**src/rtl/regfile_arbiter.sv**
```systemverilog
// regfile_arbiter: round-robin arbiter sequencing NUM_REQ requesters onto a single-port register file.
// Define REGFILE_ARB_FIXED_PRIO_EN for fixed lowest-index priority instead of round-robin.
module regfile_arbiter #(
    parameter int NUM_REQ = 2,
    parameter int REG_WIDTH = 32,
    parameter int ADDR_WIDTH = 32,
    parameter logic [ADDR_WIDTH-1:0] MAX_ADDR = 'h18
) (
    input  logic                          clk,
    input  logic                          rst_n,
    input  logic [NUM_REQ-1:0]            req,
    input  logic [NUM_REQ-1:0]            req_we,
    input  logic [NUM_REQ*ADDR_WIDTH-1:0] req_addr,
    input  logic [NUM_REQ*REG_WIDTH-1:0]  req_wdata,
    output logic [NUM_REQ-1:0]            gnt,
    output logic [NUM_REQ-1:0]            rsp_valid,
    output logic [REG_WIDTH-1:0]          rsp_rdata,
    output logic                          rsp_err,
    output logic                          rf_regwrite,
    output logic [ADDR_WIDTH-1:0]         rf_addr,
    output logic [REG_WIDTH-1:0]          rf_write_data,
    input  logic [REG_WIDTH-1:0]          rf_read_data
);
    localparam int IW = $clog2(NUM_REQ);
    typedef enum logic [1:0] {IDLE, ISSUE, CAPT, RESP} state_t;
    state_t                state;
    logic [IW-1:0]         ptr, win, idx;
    logic                  we, legal, cand_legal;
    logic [ADDR_WIDTH-1:0] cand_addr;
    int                    j;
    // Search downward so the requester nearest at/after the pointer is the last, winning, assignment.
    always_comb begin
        win = '0;
        j = 0;
        for (int i = NUM_REQ - 1; i >= 0; i--) begin
            j = int'(ptr) + i;
            j = (j >= NUM_REQ) ? j - NUM_REQ : j;
            win = req[IW'(j)] ? IW'(j) : win;
        end
        cand_addr = req_addr[win*ADDR_WIDTH +: ADDR_WIDTH];
        cand_legal = (cand_addr <= MAX_ADDR) && (cand_addr[1:0] == 2'b00);
    end
    always_ff @(posedge clk or negedge rst_n) begin
        if (!rst_n) begin
            state <= IDLE;
            gnt <= '0;
            rsp_valid <= '0;
            rsp_err <= 1'b0;
            rsp_rdata <= '0;
            rf_regwrite <= 1'b0;
            rf_addr <= '0;
            rf_write_data <= '0;
            ptr <= '0;
            idx <= '0;
            we <= 1'b0;
            legal <= 1'b0;
        end else begin
            case (state)
                IDLE: if (|req) begin
                    idx <= win;
                    we <= req_we[win];
                    legal <= cand_legal;
                    gnt <= NUM_REQ'(1) << win;
                    rf_addr <= cand_addr;
                    rf_write_data <= req_wdata[win*REG_WIDTH +: REG_WIDTH];
                    rf_regwrite <= req_we[win] && cand_legal;
                    state <= ISSUE;
                end
                ISSUE: begin
                    gnt <= '0;
                    rf_regwrite <= 1'b0;
`ifdef REGFILE_ARB_FIXED_PRIO_EN
                    ptr <= '0;
`else
                    ptr <= (idx == IW'(NUM_REQ - 1)) ? '0 : idx + IW'(1);
`endif
                    if (!we && legal) begin
                        state <= CAPT;
                    end else begin
                        state <= RESP;
                        rsp_valid <= NUM_REQ'(1) << idx;
                        rsp_err <= !legal;
                        rsp_rdata <= legal ? rsp_rdata : '0;
                    end
                end
                CAPT: begin
                    rsp_rdata <= rf_read_data;
                    rsp_valid <= NUM_REQ'(1) << idx;
                    state <= RESP;
                end
                default: begin
                    rsp_valid <= '0;
                    rsp_err <= 1'b0;
                    state <= IDLE;
                end
            endcase
        end
    end
endmodule

```
**config.mk**
```make
export PLATFORM = asap7
export DESIGN_NAME = regfile_arbiter
export DESIGN_NICKNAME = d
export VERILOG_FILES = /design/src/rtl/regfile_arbiter.sv
export SDC_FILE = /design/constraint.sdc
export NUM_CORES = 1
export LEC_CHECK = 0
export BUFFER_PORTS_ARGS = -buffer_cell BUFx2_ASAP7_75t_R
export CORE_MARGIN = 1
export CORE_UTILIZATION = 30
export CORNER = TC
export DETAILED_ROUTE_END_ITERATION = 7
export PLACE_DENSITY_LB_ADDON = 0.05
export SKIP_LAST_GASP = 1
export SLEW_MARGIN = 20
export SYNTH_ARGS = -nofsm -noshare
export SYNTH_HDL_FRONTEND = slang
export SYNTH_SLANG_ARGS = --single-unit
export TNS_END_PERCENT = 10
```
**constraint.sdc**
```tcl
# times in ps, capacitances in fF
create_clock -name clk -period 620 [get_ports clk]
set_input_delay 93 -clock clk [delete_from_list [all_inputs] [get_ports clk]]
set_output_delay 93 -clock clk [all_outputs]
set_load 1 [all_outputs]
```
==> results.md, run 1 <==
* Status: finished, final reports clean
* Final Hold Vio Count at 0
* TritonCTS clock tree: built
* Final non-filler cell total at 1,017
* Hold Buf Count CTS at 0
* Total negative slack at 0 ps
* ANT nets after route at 0
* Synth Cell Area at 78.5 um2
* Largest net degree at the start of global routing at 56
* DR vias/cell at 6.78
* Drt drc at 0
* Synth warn at 1
* Seq. cell area at 40.9 um2
* Unrepaired setup endpoints after global routing: false
* Cts repair resizes at 0
* GRT overflow at 0
* Final WS setup at 191 ps
* Worst Tran Pin Value at 235 ps
* Utilization after layout at 40.9%
* Mean Syn Cell Area at 0.143 um2
* Clock Skew at 6.01 ps
* CP required at 669 ps
* Area grow syn2layout at 33.9%
* Critical Path Sink Type: flip-flop
* Clock buffer depth at 2
* Type of the worst min-delay path: primary input to async pin
* Post-detailed-placement half-perimeter wirelength at 1.83 mm
* Max Slew Vio Count at 0
* Synth Register Bits at 108
* M4 global-route usage at 2.75%
* Synthesized instance count at 548
* Die W at 18.2 um
* CP Launch Type: flip-flop
* Clk sink count at 108
* Ports at 268
* Final RePlAce weighted congestion at 0.552
* Core area at 257 um2
* Arr. time, crit path at 478 ps
* Die area at 330 um2
* Pwr Density at 8970 nW/um2
* IR drop worst, VDD at 0.00262 V
* Clk Latency, worst-skew pair at 68 ps
* Post-CTS setup buffer count at 0
* Fill cell count at 1,421
* Final #Nets at 1,061
* Type of the worst setup path: flip-flop to flip-flop
* Final-report setup violation count at 0
* Antenna cell count at 0
* Leakage at 67.5 nW
* M3 usage at 17.3%
* Tmin final at 429 ps
* H-Tree Depth at 3
* Max Fclk at 2330 MHz
* Placed Cells at 1,002
* Total wire length at 2.39 mm
* Vias at 6,895
* First-pass GRT wire length at 3.50 mm
* Initial Util at 30.5%
* Relative slew slack at 26.5%
* Post-synth cell types at 26
* Sequential share of the synthesized area at 52.1%
* Multi-input logic area at 29.4 um2
* M2 Usage GRT at 17.7%
* Root Driver: BUFx4
* Die H at 18.2 um
* Max Cap Violations at 0
* IO Port Bufs at 267
* Vias in the first global route at 6,774
* Global route hottest layer: M2
* Avg WL per Cell at 2.35 um
* DP Worst Slack at 162 ps
* Share of layout cells above drive strength 1 at 38.0%
* Hold_ws at 31.5 ps
* DP Area at 103 um2
* Reg clk slew, reported paths at 35 ps
* TritonRoute pass-1 iters at 5
* Row cnt at 59
* Reg2reg start: ptr
* Part of the cycle the worst path needs at 69.2%
* Design Area, Final at 105 um2
* Launch point of the worst path: ptr
* Total chip power at 943 uW
* Cts bufs inserted at 9
* Crit Path Max Fanout at 38
* Total global routing track utilization at 8.48%
* Starting DRT DRC Count at 207
## kinds of logic after synthesis
| group | count (synthesis) | synth area share, % |
|---|---|---|
| simple gates | 100 | 11.9 |
| compound gates | 185 | 25.6 |
| flops | 108 | 52.1 |
| buf+inv | 154 | 10.3 |
| other cells | 1 | 0.0557 |
## critical path, cell delays in order (launching register included)
cell and delay (ps):
DFFASRHQNx1 60, BUFx3 47, INVx2 82, AND3x1 135, AO221x1 63
## cell usage after synthesis
library cell / number / share of area [%]
INVx2: 1 / 0.074
TIEHIx1: 1 / 0.056
INVx1: 108 / 6.0
AND2x2: 6 / 0.67
OR4x2: 1 / 0.15
AND5x2: 1 / 0.37
OR5x1: 4 / 0.59
AO32x2: 1 / 0.17
OAI21x1: 4 / 0.59
AND2x4: 1 / 0.19
OR4x1: 11 / 1.4
BUFx3: 3 / 0.33
AO22x2: 1 / 0.19
AO22x1: 2 / 0.33
BUFx2: 42 / 3.9
OR2x2: 5 / 0.56
AO32x1: 35 / 5.2
DFFASRHQNx1: 108 / 52
NAND2x1: 4 / 0.45
AND3x1: 34 / 3.8
AO221x1: 32 / 5.9
AOI211x1: 2 / 0.45
OR3x1: 33 / 3.7
AOI21x1: 1 / 0.15
OA21x2: 36 / 4.7
AO21x1: 71 / 7.9
## path summary, 6_finish.rpt
path	endpoint	slack (ps)	cells after the start
worst max-delay path	rf_write_data[0]	191	4
worst max register to register	rf_write_data[0]	191	4
worst min register to register	rsp_rdata[15]	66	2
min in group clk	rf_write_data[15]	41	2
max in group asynchronous	rsp_rdata[31]	432	2
worst min-delay path	rsp_rdata[11]	31	1
## state kept, by name, indices dropped and copies added (netlist names)
signal and flops:
rf_addr 32, rf_write_data 32, rsp_rdata 32, gnt 2, rsp_valid 2, state 2
idx 1, legal 1, ptr 1, rf_regwrite 1, rsp_err 1, we 1
## report_power, final
group          total (mW)  internal, mW  switching [mW]
Sequential          0.354         0.325          0.0289
Combinational       0.478         0.229           0.249
Clock               0.112        0.0385          0.0730
## layer usage
metal  wire length (um)  vias to the layer above  part of all wire (%)
M3                 1130                      492                    47
M4                  215                      184                   9.0
M2                  854                     3708                    36
M5                  185                        2                   7.7
M6                    0                        0                     0
M1                    -                     2509                     -
M7                    0                        -                     0
## cells in the final DEF (no fill, tap or decap), types with 2 or more instances in the layout
cell,instances
INVx1,108
TIEHIx1,108
OR2x2,5
AND2x2,6
AOI211x1,2
OR5x1,4
AO22x1,2
AO21x1,71
INVx4,2
OAI21x1,4
AO221x1,32
BUFx2,266
NAND2x1,4
BUFx4,9
OA21x2,36
BUFx3,7
AND3x1,34
OR3x1,33
AO32x1,35
OR4x1,11
DFFASRHQNx1,108
## area by class of cell
type / instances / share of cell area, %
inverter: 109 / 4.55
sequential: 108 / 38.9
clock buffer: 10 / 1.07
tap: 118 / 3.27
tie: 108 / 4.49
multi-input combinational: 285 / 28.0
clock inverter: 5 / 0.513
timing repair buffer: 274 / 19.2
No activity file was read; power rests on OpenSTA's default activity.
==> run 2, diff against run 1 <==
- ABC_AREA: unset -> 1
- clock period: 620 -> 450 ps (I/O delays scaled with it)
==> run 2 against run 1 <==
  * Clock-buffer cell count increased by 1
  * Die area grew 2.1%
  * Global-route usage decreased by 0.92 points
  * Clock power is 52% higher
  * Largest power group unchanged
==> results.md, run 2 <==
* IR drop worst, VDD at 0.00382 V
* Commonest cells after routing, fill and taps aside: 267 x BUFx2, 135 x INVx1, 108 x DFFASRHQNx1, 108 x TIEHIx1, 86 x NOR2x1
* Pwr Density at 12,900 nW/um2
* Most frequent cell after synthesis: INVx1
* Initial Util at 30.4%
* Total chip power at 1.40 mW
* Cts bufs inserted at 9
* TritonCTS clock tree: built
* Vias at 6,378
* Critical path endpoint: rf_write_data[12]
* Row cnt at 60
* Final-report setup violation count at 0
* Ports at 268
* Max Fclk at 2940 MHz
* Vias in the first global route at 6,031
* DP Worst Slack at 114 ps
* Largest net degree at the start of global routing at 78
* Final non-filler cell total at 1,059
* Synth warn at 1
* Post-CTS setup buffer count at 0
* Final Hold Vio Count at 0
* Status: finished, final reports clean
* Die H at 18.4 um
* Final WS setup at 110 ps
* Type of the worst min-delay path: primary input to flip-flop
* Worst reg2reg path depth at 5
* H-Tree Depth at 3
* Total global routing track utilization at 7.56%
* Clock buffer depth at 2
* Die area at 337 um2
* Sequential share of the synthesized area at 50.9%
* Reg2reg start: state[1]
* Launch point of the worst path: state[1]
* Arr. time, crit path at 390 ps
* Unrepaired setup endpoints after global routing: false
* Starting DRT DRC Count at 92
* Reg clk slew, reported paths at 35 ps
* Max Cap Violations at 0
* Drt drc at 0
* Cts repair resizes at 0
* Total negative slack at 0 ps
* Clock Skew at 5.03 ps
* Antenna cell count at 0
* Type of the worst setup path: flip-flop to flip-flop
* Worst-path cell chain: NAND2x1, NOR2x1, BUFx10, NOR2x1, AO221x1
* Clk Latency, worst-skew pair at 69 ps
* Relative slew slack at 45.3%
* Post-detailed-placement half-perimeter wirelength at 1.62 mm
* Critical Path Sink Type: flip-flop
* Core area at 264 um2
* Area grow syn2layout at 34.7%
* Design Area, Final at 108 um2
* CP required at 500 ps
* Crit Path Max Fanout at 77
* Utilization after layout at 41.0%
* First-pass GRT wire length at 3.25 mm
* CP max-delay cell: DFFASRHQNx1
* Clk sink count at 108
* Max Slew Vio Count at 0
* Synth Register Bits at 108
* DP Area at 106 um2
* Commonest cells post-synth: 135 x INVx1, 108 x DFFASRHQNx1, 86 x NOR2x1
* CP Launch Type: flip-flop
* TritonRoute pass-1 iters at 4
* Mean Syn Cell Area at 0.140 um2
* Worst Tran Pin Value at 175 ps
* Total wire length at 2.16 mm
* ANT nets after route at 0
* Synth Cell Area at 80.4 um2
* Largest regs: rf_addr: 32 flops, rf_write_data: 32 flops, rsp_rdata: 32 flops
* Hold_ws at 13.2 ps
* R2R setup slack at 110 ps
* Share of layout cells above drive strength 1 at 32.5%
* Tmin final at 340 ps
* DR vias/cell at 6.02
* Post-synth ARST share at 100%
* Crit-path max cell delay at 76 ps
* Post-synth cell types at 23
* Placed Cells at 1,042
* R2R Path End: rf_write_data[12]
* Avg WL per Cell at 2.04 um
* Final #Nets at 1,100
* Die W at 18.4 um
* Share of Yosys cell area claimed by the top area cell type at 50.9%
* Area leader, netlist: DFFASRHQNx1
* Crit-path most repeated cell: NOR2x1
* GRT overflow at 0
* Final RePlAce weighted congestion at 0.525
* Synthesized instance count at 573
* Top cells by area, synth: DFFASRHQNx1 51%, NOR2x1 9.4%, INVx1 7.3%
* Part of the cycle the worst path needs at 75.6%
* IO Port Bufs at 267
* Most common cell after layout, fill and taps aside: BUFx2
* Root Driver: BUFx4
* Hold Buf Count CTS at 0
* Leakage at 64.8 nW
* Post-synth top flop: DFFASRHQNx1
==> run 2: per-layer routing <==
layer / track usage [%] / up-vias / wire (um)
M1: - / 2452 / -
M2: 18.2 / 3410 / 905
M3: 12.2 / 364 / 872
M4: 3.48 / 148 / 214
M5: 4.08 / 4 / 162
M6: 0 / 0 / 0
M7: 0 / - / 0
==> run 2: cells by family after synthesis <==
logic type             after synthesis  synth area share, %
AO/OA/AOI/OAI                      153                 21.9
AND/OR/NAND/NOR                    139                 15.6
flip-flops                         108                 50.9
buffers and inverters              172                 11.6
other                                1               0.0544
==> run 2: cell type report <==
class / count / area (um2)
tie: 108 / 4.72
fill: 1504 / 156
timing repair buffer: 277 / 20.6
multi-input combinational: 292 / 30.1
clock inverter: 5 / 1.01
clock buffer: 11 / 1.33
sequential: 108 / 40.9
inverter: 138 / 6.09
tap: 120 / 3.50
==> run 2: report_power, final <==
part / internal (mW) / total, mW / switching (mW)
Sequential: 0.452 / 0.525 / 0.0727
Combinational: 0.326 / 0.702 / 0.376
Clock: 0.0634 / 0.170 / 0.106
==> run 2: how the worst min path moves through the flow <==
stage	start	slack (ps)	cells past startpoint	endpoint
global route	rf_read_data[10]	8	2	rsp_rdata[10]
floorplan	rst_n	46	0	gnt[0]
CTS	rst_n	2	1	rsp_rdata[10]
finish	req_wdata[19]	13	2	rf_write_data[19]
global placement	rsp_valid[0]	57	1	rsp_valid[0]
detailed placement	rsp_valid[0]	57	1	rsp_valid[0]
==> run 2: worst max-delay path: cells and delay by family (launching register included) <==
family	cells	cell delay, ps
buffers and inverters	1	56
AO/OA/AOI/OAI	1	28
AND/OR/NAND/NOR	3	110
flip-flops	1	76
==> run 3, diff against run 2 <==
- ABC_AREA: 1 -> 0
- clock period: 450 -> 300 ps (I/O delays scaled with it)
==> run 3 against run 2 <==
  * Sequential power grew 39%
  * Utilization grew 2.8 points
  * First-iteration DRC count grew to 2.7 times the previous value
  * Clock skew grew 0.11 ps
  * Largest power group unchanged
==> results.md, run 3 (synthesis gave the netlist of run 1 again) <==
* CP max-delay cell: DFFASRHQNx1
* Final Hold Vio Count at 0
* Hold path cells at 3
* Initial Util at 30.5%
* Share of layout cells above drive strength 1 at 43.7%
* First-pass GRT wire length at 3.63 mm
* Worst Tran Pin Value at 109 ps
* DP Area at 105 um2
* Largest net degree at the start of global routing at 43
* Crit-path max cell delay at 71 ps
* CP required at 351 ps
* Pwr Density at 17,700 nW/um2
* Arr. time, crit path at 321 ps
* Leakage at 75.0 nW
* DR vias/cell at 6.58
* Design Area, Final at 113 um2
* Cts bufs inserted at 9
* Total wire length at 2.46 mm
* Starting DRT DRC Count at 244
* Crit Path Max Fanout at 11
* Max Slew Vio Count at 0
* Worst reg2reg path depth at 5
* Final WS setup at 29.3 ps
* IR drop worst, VDD at 0.00536 V
* Commonest cells after routing, fill and taps aside: 346 x BUFx2, 108 x INVx1, 108 x DFFASRHQNx1, 108 x TIEHIx1, 71 x AO21x1
* Vias at 7,295
* Status: finished, final reports clean
* Clock buffer depth at 2
* Largest regs: rf_addr: 32 flops, rf_write_data: 32 flops, rsp_rdata: 32 flops
* Ports at 268
* Fill cell count at 1,384
* Total negative slack at 0 ps
* Part of the cycle the worst path needs at 90.2%
* IO Port Bufs at 267
* Vias in the first global route at 7,033
* TritonCTS clock tree: built
* Die W at 18.2 um
* Most common cell after layout, fill and taps aside: BUFx2
* Hold Buf Count CTS at 66
* Cts repair resizes at 0
* Die H at 18.2 um
* Row cnt at 59
* Type of the worst min-delay path: primary input to flip-flop
* Final #Nets at 1,151
* TritonRoute pass-1 iters at 4
* Avg WL per Cell at 2.22 um
* Area grow syn2layout at 43.3%
* Tmin final at 271 ps
* Root Driver: BUFx4
* Core area at 257 um2
* Total global routing track utilization at 8.74%
* Worst-path cell chain: INVx2, NAND2x1, BUFx3, AND3x1, AO221x1
* Post-detailed-placement half-perimeter wirelength at 1.80 mm
* Max Fclk at 3690 MHz
* Max Cap Violations at 0
* DP Worst Slack at 33.8 ps
* ANT nets after route at 0
* Antenna cell count at 0
* Clock Skew at 5.15 ps
* Hold_ws at 6.38 ps
* Clk sink count at 108
* Critical Path Sink Type: flip-flop
* Reg clk slew, reported paths at 33 ps
* Final non-filler cell total at 1,108
* Drt drc at 0
* H-Tree Depth at 3
* Placed Cells at 1,012
* Post-CTS setup buffer count at 0
* Final-report setup violation count at 0
* Type of the worst setup path: flip-flop to flip-flop
* Die area at 330 um2
* Clk Latency, worst-skew pair at 68 ps
* CP Launch Type: flip-flop
* GRT overflow at 0
* Relative slew slack at 65.8%
* Unrepaired setup endpoints after global routing: false
* Final RePlAce weighted congestion at 0.556
run 3: critical path: cells and delay by family, from the launching register on:
family | cells | cell delay (ps)
simple gates | 2 | 86
flops | 1 | 71
buf+inv | 2 | 71
compound gates | 1 | 21
run 3: path summary, 6_finish.rpt:
path | endpoint | slack, ps | from
hold reg to reg | rsp_rdata[31] | 66 | rsp_rdata[31]
setup reg to reg | rf_write_data[21] | 29 | ptr
hold / removal | rf_write_data[20] | 6 | req_wdata[20]
setup / recovery | rf_write_data[21] | 29 | ptr
max in group asynchronous | rsp_rdata[7] | 242 | rst_n
min in group asynchronous | rf_addr[8] | 10 | rst_n
run 3: power breakdown:
group          leakage [nW]  switching [mW]  internal, mW  total [mW]
Combinational          54.1           0.520         0.503        1.02
Sequential             18.6          0.0593         0.671       0.731
Clock                  2.21           0.155        0.0878       0.242
run 3: cell type report:
cell class                      instances  area (um2)  area share, %
Sequential cell                       108        40.9           36.4
Multi-Input combinational cell        285        29.4           26.1
Timing Repair Buffer                  364        27.2           24.2
Clock inverter                          5       0.729          0.648
Inverter                              109        4.78           4.25
Tap cell                              118        3.44           3.06
Clock buffer                           11        1.27           1.13
Tie cell                              108        4.72           4.20
run 3: metal layers:
metal	global-route usage, %	share of wire [%]	vias to the layer above	routed length [um]
M7	0	0	-	0
M6	0	0	0	0
M5	3.44	7.2	2	176
M4	3.36	9.5	194	234
M3	17.8	47	474	1170
M2	18.3	36	3935	881
M1	-	-	2690	-
run 3: through the flow:
stage,power (mW),utilization (%)
floorplan,1.44,-
CTS,2.01,43.3
global placement,1.75,40.7
finish,2.00,43.7
global route,2.08,43.7
detailed placement,1.76,40.7
